--- config.mk ---
export PLATFORM = ihp-sg13g2
export DESIGN_NAME = ripple_count_monitor
export DESIGN_NICKNAME = d
export VERILOG_FILES = /design/src/rtl/ripple_count_monitor_pkg.sv /design/src/rtl/ripple_sync_filter.sv /design/src/rtl/ripple_count_monitor.sv
export SDC_FILE = /design/constraint.sdc
export NUM_CORES = 1
export LEC_CHECK = 0
export BUFFER_PORTS_ARGS = -buffer_cell sg13g2_buf_2
export CORE_MARGIN = 35
export CORE_UTILIZATION = 50
export DETAILED_ROUTE_END_ITERATION = 16
export PLACE_DENSITY = 0.82
export SLEW_MARGIN = 10
export SYNTH_ARGS = -nofsm -noshare
export SYNTH_HDL_FRONTEND = slang
export SYNTH_SLANG_ARGS = --single-unit
--- constraint.sdc ---
create_clock -name clk -period 1.1 [get_ports clk]
set_clock_uncertainty 0.1 [all_clocks]
set_input_delay 0.33 -clock clk [delete_from_list [all_inputs] [get_ports clk]]
set_output_delay 0.33 -clock clk [all_outputs]
set_load 0.005 [all_outputs]
--- src/rtl/ripple_count_monitor_pkg.sv ---
// Shared types and helpers for the ripple-count monitor slice.
package ripple_mon_pkg;

    localparam int unsigned COUNT_W = 3;

    typedef enum logic [1:0] {
        ACQUIRE,
        TRACK,
        ERROR
    } mon_state_t;

    function automatic logic [COUNT_W-1:0] diff_mod8(input logic [COUNT_W-1:0] a,
                                                     input logic [COUNT_W-1:0] b);
        return a - b;
    endfunction

endpackage

--- src/rtl/ripple_sync_filter.sv ---
// Two-flop synchronizer plus stability counter; flags a candidate once it has held long enough.
module ripple_sync_filter
    import ripple_mon_pkg::*;
#(
    parameter int unsigned STABLE_CYCLES = 2
) (
    input  logic               clk,
    input  logic               rst,
    input  logic [COUNT_W-1:0] async_in,
    output logic               accept,
    output logic [COUNT_W-1:0] cand
);

    logic [COUNT_W-1:0] s1;
    logic [COUNT_W-1:0] s2;
    logic [3:0]         stab_cnt;
    logic [1:0]         primed;

    // primed keeps the reset value of s2 from counting as a stable sample
    always_ff @(posedge clk or posedge rst) begin
        if (rst) begin
            s1       <= '0;
            s2       <= '0;
            stab_cnt <= '0;
            primed   <= '0;
        end else begin
            s1     <= async_in;
            s2     <= s1;
            primed <= {primed[0], 1'b1};
            if (!primed[1] || (s1 != s2)) begin
                stab_cnt <= '0;
            end else if (stab_cnt != '1) begin
                stab_cnt <= stab_cnt + 4'd1;
            end
        end
    end

    assign cand   = s2;
    assign accept = primed[1] && (stab_cnt == 4'(STABLE_CYCLES - 1));

endmodule

--- src/rtl/ripple_count_monitor.sv ---
// Filters the asynchronous ripple count and emits clean step/wrap/match events in the clk domain.
module ripple_count_monitor
    import ripple_mon_pkg::*;
#(
    parameter int unsigned STABLE_CYCLES = 2,
    parameter int unsigned WRAP_W        = 8
) (
    input  logic               clk,
    input  logic               rst,
    input  logic [COUNT_W-1:0] ripple_count,
    input  logic               clr,
    input  logic [COUNT_W-1:0] match_val,
    output logic               count_valid,
    output logic [COUNT_W-1:0] count_sync,
    output logic               step_pulse,
    output logic               wrap_pulse,
    output logic               match_pulse,
    output logic [WRAP_W-1:0]  wrap_cnt,
    output logic               err
);

    logic               accept;
    logic [COUNT_W-1:0] cand;
    logic               take;
    logic [COUNT_W-1:0] diff;
    mon_state_t         state;

    ripple_sync_filter #(
        .STABLE_CYCLES(STABLE_CYCLES)
    ) u_filter (
        .clk     (clk),
        .rst     (rst),
        .async_in(ripple_count),
        .accept  (accept),
        .cand    (cand)
    );

    always_comb begin
        take = accept && ((state == ACQUIRE) || (cand != count_sync));
        diff = diff_mod8(cand, count_sync);
    end

    always_ff @(posedge clk or posedge rst) begin
        if (rst) begin
            state       <= ACQUIRE;
            count_valid <= 1'b0;
            count_sync  <= '0;
            step_pulse  <= 1'b0;
            wrap_pulse  <= 1'b0;
            match_pulse <= 1'b0;
            wrap_cnt    <= '0;
            err         <= 1'b0;
        end else begin
            step_pulse  <= 1'b0;
            wrap_pulse  <= 1'b0;
            match_pulse <= 1'b0;
            case (state)
                ACQUIRE: begin
                    if (take) begin
                        count_sync  <= cand;
                        count_valid <= 1'b1;
                        state       <= TRACK;
                    end
                    if (clr) begin
                        err      <= 1'b0;
                        wrap_cnt <= '0;
                    end
                end
                TRACK: begin
                    if (take) begin
                        count_sync <= cand;
                        if (diff == 3'd1) begin
                            step_pulse  <= 1'b1;
                            match_pulse <= (cand == match_val);
                            if (count_sync == '1) begin
                                wrap_pulse <= 1'b1;
                                if (wrap_cnt != '1) wrap_cnt <= wrap_cnt + WRAP_W'(1);
                            end
                        end else begin
                            err   <= 1'b1;
                            state <= ERROR;
                        end
                    end
                    // clear wins over a same-cycle wrap increment
                    if (clr) wrap_cnt <= '0;
                end
                ERROR: begin
                    if (take) count_sync <= cand;
                    if (clr) begin
                        err         <= 1'b0;
                        wrap_cnt    <= '0;
                        count_valid <= 1'b0;
                        state       <= ACQUIRE;
                    end
                end
                default: state <= ACQUIRE;
            endcase
        end
    end

endmodule

# == Word level (Yosys, flattened, before mapping) ==
# Index checks and enable logic that the tools add are counted.
# op_classes
addsub,3
eq_ne,19
muxes,30
reduce_logical,16
# op_table
cell,n
$mux 8,6
$pmux 8 s2,1
$mux 1,14
$ne 3x3->1 const B,4
$add 8x1->8 const B,1
$mux 2,4
$mux 4,2
$ne 2x2->1 const B,4
$ne 8x8->1 const B,1
$reduce_and 4->1,2
$ne 3x3->1,2
$pmux 2 s3,1
$reduce_and 6->1,1
$reduce_bool 2->1,3
$add 4x1->4 const B,1
$eq 4x1->1 const B,1
$ne 4x4->1 const B,1
$pmux 1 s2,2
$eq 3x1->1 const B,1
$eq 3x3->1,1
$eq 3x3->1 const B,1
$reduce_and 3->1,1
$reduce_or 3->1,1
$sub 3x3->3,1
other kinds (9),11
# totals
reg_bits,30
in_bits,9
output_inout_bits,16
elab_cells,80

# == Longest topological paths before layout ==
# Gate-level depths: netlist (run 1).
# depth
ltp_word,7
ltp_mapped,8

# == By module ==
# From an unflattened synthesis (run 1), not the netlist that was laid out.
# unflattened
cells_unflattened,146
hier_area_um2,2630.9
# modules_own_cells
mod,n_inst,cells_per_inst,area_each_um2,seq_area_each_um2
ripple_count_monitor,1,113,1850.7,881.8
ripple_sync_filter,1,33,780.2,587.9

# == Worst setup path before layout (run 1) ==
# OpenSTA, ideal clock, no wires.
# synth_timing
kind,reg-to-reg
from,"register u_filter.s2[2], in the netlist u_filter.cand[2]"
to,register err
t_arrival_ns,0.996
required_time_ns,0.883
path_slack_ns,-0.112
stages_incl_launch_ff,7
synth_period_minus_slack_ns,1.212
cell_sequence,dfrbpq_1 -> xor2_1 -> mux2_1 -> a21o_2 -> nand2b_1 -> o21ai_1 -> a21o_1
# synth_between
elab_chain_cells,5
elab_cells_between_ends,8
# synth_lines
item,line_no,source
start: declaration,ripple_sync_filter.sv:15,logic [COUNT_W-1:0] s2;
start signal: assignment,ripple_sync_filter.sv:23,s2 <= '0;
start signal: assignment,ripple_sync_filter.sv:28,s2 <= s1;
branches (longest 4 deep; another with $sub 3x3->3),n/a,
$reduce_and 4->1 (no source line) (*),n/a,
end signal: assignment,ripple_count_monitor.sv:52,err <= 1'b0;
end signal: assignment,ripple_count_monitor.sv:65,err <= 1'b0;
end signal: assignment,ripple_count_monitor.sv:80,err <= 1'b1;
end: declaration,ripple_count_monitor.sv:19,output logic err
# Every way passes the cells marked *.
# A chain may end at the register's enable or synchronous reset.

# == Worst setup path in the final report (run 1) ==
# layout_timing
from,register u_filter.stab_cnt[3]
to,register wrap_cnt[2]
# layout_between
elab_chain_cells,5
# layout_lines
item,line_no,source
start: declaration,ripple_sync_filter.sv:16,logic [3:0] stab_cnt;
start signal: assignment,ripple_sync_filter.sv:33,stab_cnt <= stab_cnt + 4'd1;
$eq 4x1->1,ripple_sync_filter.sv:39,assign accept = primed[1] && (stab_cnt == 4'(STABLE_CYCLES - 1));
$logic_and 1x1->1,ripple_sync_filter.sv:39,
$logic_and 1x1->1,ripple_count_monitor.sv:39,take = accept && ((state == ACQUIRE) || (cand != count_sync));
$ne 3x3->1 (no source line),n/a,
$reduce_and 6->1 (no source line),n/a,
end signal: assignment,ripple_count_monitor.sv:77,if (wrap_cnt != '1) wrap_cnt <= wrap_cnt + WRAP_W'(1);
end: declaration,ripple_count_monitor.sv:18,"output logic [WRAP_W-1:0] wrap_cnt,"
# No other way between the ends.

==> results of run 1 <==
stage by stage:
step	setup slack [ns]	util [%]	instance area, um^2	hold WS, ns
6_report	-0.213	70.2	3460	0.0945
5_1_grt	-0.236	70.2	3460	0.0749
4_1_cts	-0.183	69.1	3410	0.0883
3_5_place_dp	-0.176	64.2	3170	0.0845
3_3_place_gp	-0.0795	64.2	3170	0.0851
2_1_floorplan	-0.0798	-	2650	0.0836
critical path: stages (launching register included):
cell and delay (ns):
dfrbpq_1 0.20, inv_1 0.05, nand4_1 0.23, a21oi_2 0.16
and4_1 0.20, buf_8 0.10, a22oi_1 0.08, o21ai_1 0.06
where the power goes:
part / internal [W] / total [W] / switching, W
logic: 0.000212 / 0.000418 / 0.000206
clock network: 0.000355 / 0.000641 / 0.000285
registers: 0.00157 / 0.00162 / 0.0000486
total: 0.00214 / 0.00268 / 0.000540
what timing repair did:
item,CTS,global route
hold endpoints to repair,0,0
pin swaps,10,6
gates resized for setup,6,13
setup buffers,5,4
setup endpoints to repair,16,26
area by class of cell:
type,count,area (um^2),area share (%)
Timing Repair Buffer,78,659,19.0
Inverter,16,88.9,2.57
Clock inverter,2,10.9,0.314
Clock buffer,14,167,4.82
Tie cell,1,7.26,0.210
Sequential cell,30,1480,42.8
Multi-Input combinational cell,95,1050,30.3
flip-flops by register name, indices dropped and copies added, names as in the netlist:
signal             cells
wrap_pulse             1
u_filter.primed        2
state                  2
count_valid            1
wrap_cnt               8
count_sync             3
u_filter.cand          3
step_pulse             1
u_filter.s1            3
u_filter.stab_cnt      4
err                    1
match_pulse            1
how the worst min path moves through the flow:
stage / end / slack, ns / depth (start not counted) / startpoint
finish: u_filter.primed[1] / 0.09 / 0 / u_filter.primed[0]
global route: u_filter.s1[1] / 0.07 / 1 / ripple_count[1]
global placement: u_filter.primed[1] / 0.09 / 0 / u_filter.primed[0]
CTS: u_filter.s1[1] / 0.09 / 1 / ripple_count[1]
detailed placement: u_filter.primed[1] / 0.08 / 0 / u_filter.primed[0]
floorplan: u_filter.primed[1] / 0.08 / 0 / u_filter.primed[0]
per-layer routing:
metal | vias to the layer above | part of all wire, % | GRT usage (%)
Metal4 | 2 | 8.1 | 0.112
Metal2 | 617 | 52 | 9.86
Metal3 | 86 | 39 | 5.59
Metal5 | - | 0.43 | 0
Metal1 | 696 | - | -
cells by family (layout without fill, tap and decap cells):
group | count (synthesis) | in the layout | share of synthesized area, %
AND/OR/NAND/NOR | 53 | 53 | 19.4
AO/OA/AOI/OAI | 31 | 31 | 12.0
multiplexers | 4 | 4 | 2.75
XOR/XNOR | 7 | 7 | 3.85
buffers and inverters | 21 | 110 | 5.92
flip-flops | 30 | 30 | 55.7
other | 1 | 1 | 0.275
layout by cell type, fill, tap and decap left out, types with 5 or more instances in the layout:
cell / n
nand3_1: 6
buf_1: 46
nor3_1: 8
a21oi_1: 9
buf_4: 11
dfrbpq_2: 6
buf_2: 34
nor2_1: 8
nand2b_1: 5
inv_1: 17
o21ai_1: 9
a21oi_2: 6
dfrbpq_1: 24
==> qor.csv, run 1 <==
metric;value;unit
Avg Vias per Cell;5.94;
antenna viol nets, final;0;
Placed Cells;213;
fmax;0.762;GHz
DRT Metal2 WL;3120;um
CTS Buffer Depth;2;
Post-Syn Area;0.00264;mm^2
DR WL Metal4;485;um
# fillers;233;
Synth top cells by count;30 x dfrbpq_1, 16 x inv_1, 12 x a21oi_1, 9 x nor2_1, 9 x o21ai_1;
GRT Util Overall;3.77;%
HPWL after detailed placement;4300;um
die outline height;143;um
Die X;143;um
Metal3 routed WL;2350;um
CP Class;reg2reg;
register-to-register setup slack;-0.21;ns
DIE AREA;0.0203;mm^2
syn avg cell area;17.9;um^2
synth unique cells;31;
Routability Congestion;0.510;
share of cells above drive strength 1;30.1;%
post-layout worst setup margin;-0.213;ns
TritonCTS Buffers;9;
final WL;5990;um
Synth area leaders;dfrbpq_1 56%, a21oi_1 4.1%, inv_1 3.3%;
leakage power;113;nW
Hold WC Path Type;reg2reg;
1st-pass router iterations;4;
Yosys reg bits;30;
Hold-fix buffers, CTS;0;
final setup fails;18;
worst setup path endpoint;wrap_cnt[2];
Worst Setup End Kind;flip-flop;
grt ovf;0;
top cell type's share of synthesized area;55.7;%
total power;0.00268;W
max-cap check violation count;0;
root buf cell;buf_4;
synthesized instance count;147;
Synth area leader;dfrbpq_1;
final number of hold-violating endpoints;0;
worst-margin pin slew;0.228;ns
wire length of the first global-routing pass;8340;um
Mapped Nets;156;
crit path max fanout;8;
status;complete, but fails checks;
CTS tree;built;
initial antenna violation count;0;
RR Startpoint;u_filter.stab_cnt[3];
via count;1401;
cell with the most instances after synthesis;dfrbpq_1;
max-fanout violation count;0;
average wire per standard cell;25.4;um
yosys warns;1;
number of global-route vias before repair;1297;
sequential fraction of the synthesis area;55.7;%
PortBufs;24;
peak supply drop;9.14;mV
Final min period;1.31;ns
Area Overhead vs Synth;31.3;%
Critical Path AT;1.30;ns
Reg2Reg Depth;7;
Final Max Slew Viols;0;
failing checks;setup timing;
n_diodes;0;
Initial Utilization;53.5;%
Req. time, crit path;1.08;ns
RSZ-0062 raised after global routing;true;
period utilization;119;%
largest net degree at the start of global routing;9;
setup TNS;-2.72;ns
PwrDens;773;mW/mm^2
non-filler cells, final;236;
dominant synthesized flop cell;dfrbpq_1;
relative max-transition margin;90.9;%
nets;240;
CP Launch Type;flip-flop;
Site Rows;18;
Worst-Skew Late Latency;0.22;ns
I/O pins;25;
Iteration-0 DRC Markers;76;
clk slew on worst S/H paths;0.05;ns
crit path from;u_filter.stab_cnt[3];
RR Endpoint;wrap_cnt[2];
core area;0.00493;mm^2
Taps Inserted;0;
CTS sink cnt;30;
drt drc;0;
H-tree levels;3;
(Power assumes the default switching activity.)
==> inputs of run 2 (changes only) <==
--- a/config.mk
+++ b/config.mk
@@ -7,9 +7,9 @@
 export LEC_CHECK = 0
 export BUFFER_PORTS_ARGS = -buffer_cell sg13g2_buf_2
 export CORE_MARGIN = 35
-export CORE_UTILIZATION = 50
+export CORE_UTILIZATION = 45
 export DETAILED_ROUTE_END_ITERATION = 16
-export PLACE_DENSITY = 0.82
+export PLACE_DENSITY = 0.76
 export SLEW_MARGIN = 10
 export SYNTH_ARGS = -nofsm -noshare
 export SYNTH_HDL_FRONTEND = slang
==> constraint.sdc (replaced) <==
create_clock -name clk -period 1.1 [get_ports clk]
set_clock_uncertainty 0.1 [all_clocks]
set_input_delay 0.33 -clock clk [delete_from_list [all_inputs] [get_ports clk]]
set_output_delay 0.33 -clock clk [all_outputs]
set_load 0.02 [all_outputs]
==> run 2 against run 1 <==
Net effect:
- the run still ends with setup timing unresolved
- non-clock buffer count decreased by 5
- worst setup slack improved by 0.041 ns
- hold slack improved by 0.0045 ns
- die area increased by 5.6%
- clock power decreased by 3.7%
- first-iteration DRC count increased by 20%
- global-route usage decreased by 0.23 points
- core utilization decreased by 6.4 points
- flip-flop and latch count unchanged
- combinational power increased by 9.1%
- final area increased by 1.0%
- critical path type unchanged
- largest cell class unchanged
==> qor.csv, run 2 (synthesized netlist as in run 1, its figures left out) <==
metric;value;unit;change
crit path from;u_filter.cand[2];;
Area Overhead vs Synth;32.7;%;
hold endpoint;u_filter.s1[0];;
status;complete, but fails checks;;
TritonCTS Buffers;9;;unchanged
register-to-register setup slack;-0.17;ns;+0.04 ns
CTS sink cnt;30;;unchanged
final setup fails;16;;-2
I/O pins;25;;unchanged
n_diodes;0;;unchanged
max-fanout violation count;0;;unchanged
Hold WC Path Type;in2reg;;
Final Max Slew Viols;0;;unchanged
Site Rows;19;;+1
nets;235;;-2.1%
worst-margin pin slew;0.204;ns;-0.0238 ns
max-cap check violation count;0;;unchanged
final WL;5530;um;-7.7%
final number of hold-violating endpoints;0;;unchanged
period utilization;116;%;-3.8 points
RR Startpoint;u_filter.cand[2];;
HPWL after detailed placement;4170;um;-2.9%
# fillers;278;;+19%
initial antenna violation count;0;;unchanged
RSZ-0062 raised after global routing;true;;
via count;1301;;-7.1%
most common cell after layout, fill and taps aside;buf_1;;
Critical Path AT;1.26;ns;-0.04 ns
peak supply drop;5.92;mV;-35%
largest net degree at the start of global routing;9;;unchanged
PwrDens;768;mW/mm^2;-0.63%
CP Launch Type;flip-flop;;
Final min period;1.27;ns;-0.0414 ns
Reg2Reg Depth;8;;+1
PortBufs;24;;unchanged
1st-pass router iterations;4;;unchanged
setup TNS;-2.02;ns;+0.706 ns
Worst-Skew Late Latency;0.22;ns;about the same
CTS tree;built;;
Taps Inserted;0;;unchanged
Die X;147;um;+2.8%
fmax;0.786;GHz;+3.3%
Initial Utilization;48.1;%;-5.4 points
DIE AREA;0.0215;mm^2;+5.6%
Iteration-0 DRC Markers;91;;+20%
antenna viol nets, final;0;;unchanged
Avg Vias per Cell;5.63;;-5.1%
H-tree levels;3;;unchanged
Req. time, crit path;1.09;ns;about the same
RR Endpoint;wrap_cnt[5];;
die outline height;147;um;+2.8%
CP Class;reg2reg;;
Routability Congestion;0.493;;-3.3%
Largest register FFs;8;;unchanged
Final Core Density;63.8;%;-6.4 points
Regs by FF count;wrap_cnt (8), u_filter.stab_cnt (4);;
Hold-fix buffers, CTS;0;;unchanged
post-layout worst setup margin;-0.172;ns;+0.0414 ns
Worst Setup End Kind;flip-flop;;
relative max-transition margin;91.9;%;+0.95 points
grt ovf;0;;unchanged
drt drc;0;;unchanged
core area;0.00548;mm^2;+11%
Worst Hold Launch;ripple_count[0];;
CTS Buffer Depth;2;;unchanged
average wire per standard cell;23.9;um;-5.7%
wire length of the first global-routing pass;8360;um;+0.18%
leakage power;146;nW;+29%
GRT Util Overall;3.54;%;-0.23 points
WHS Path Cells;1;;+1
crit path max fanout;8;;unchanged
clk slew on worst S/H paths;0.04;ns;about the same
most frequent cells in the layout;44 x buf_1, 28 x buf_2, 25 x dfrbpq_1;;
number of global-route vias before repair;1286;;-0.85%
share of cells above drive strength 1;30.7;%;+0.65 points
root buf cell;buf_4;;
failing checks;setup timing;;
largest register by flop count;wrap_cnt;;
[run 2: worst max-delay path, cell delays in order (launching register included)]
cell      delay (ns)
dfrbpq_2        0.19
xor2_1          0.15
buf_1           0.12
nor3_2          0.05
a21oi_2         0.11
and4_1          0.19
buf_8           0.10
nand2b_2        0.04
a22oi_1         0.08
[run 2: stage by stage]
stage / total power, W / instances / cell area [um^2] / setup slack (ns) / hold slack, ns
6_report: 0.00269 / 231 / 3500 / -0.172 / 0.0990
3_5_place_dp: 0.00201 / 211 / 3150 / -0.134 / 0.0880
3_3_place_gp: 0.00199 / 211 / 3150 / -0.0833 / 0.0845
5_1_grt: 0.00279 / 231 / 3500 / -0.216 / 0.0737
4_1_cts: 0.00266 / 231 / 3440 / -0.146 / 0.0880
2_1_floorplan: 0.00186 / 147 / 2650 / -0.103 / 0.0836
[run 2: cell type report]
type | instances | area, um^2 | share of cell area, %
clock buffers | 14 | 167 | 4.77
clock inverters | 2 | 10.9 | 0.311
inverters | 16 | 88.9 | 2.54
multi-input cells | 95 | 1080 | 30.8
flip-flops and latches | 30 | 1480 | 42.3
tie cells | 1 | 7.26 | 0.207
repair buffers | 73 | 670 | 19.1
[run 2: routing by layer]
metal | share of wire, % | wire length, um | up-vias | GRT usage, %
Metal1 | - | - | 687 | -
Metal2 | 57 | 3160 | 587 | 9.66
Metal3 | 40 | 2240 | 27 | 5.01
Metal4 | 2.4 | 133 | 0 | 0
Metal5 | 0 | 0 | - | 0
[run 2: what timing repair did]
action                                  4_1_cts  5_1_grt
endpoints found under the setup margin       19       27
pin swaps                                     9        4
gates cloned                                  0        0
endpoints found under the hold margin         0        0
setup buffers                                 5        2
gates resized for setup                      13       10
[run 2: worst max-delay path by stage]
stage                        to
global route        wrap_cnt[5]
global placement    wrap_cnt[6]
CTS                    state[1]
detailed placement          err
floorplan                   err
finish              wrap_cnt[5]
[run 2: report_power, final]
part / switching [W] / internal, W / total (W)
logic: 0.000233 / 0.000223 / 0.000456
registers: 0.0000455 / 0.00157 / 0.00162
clock network: 0.000262 / 0.000355 / 0.000617
total: 0.000541 / 0.00215 / 0.00269
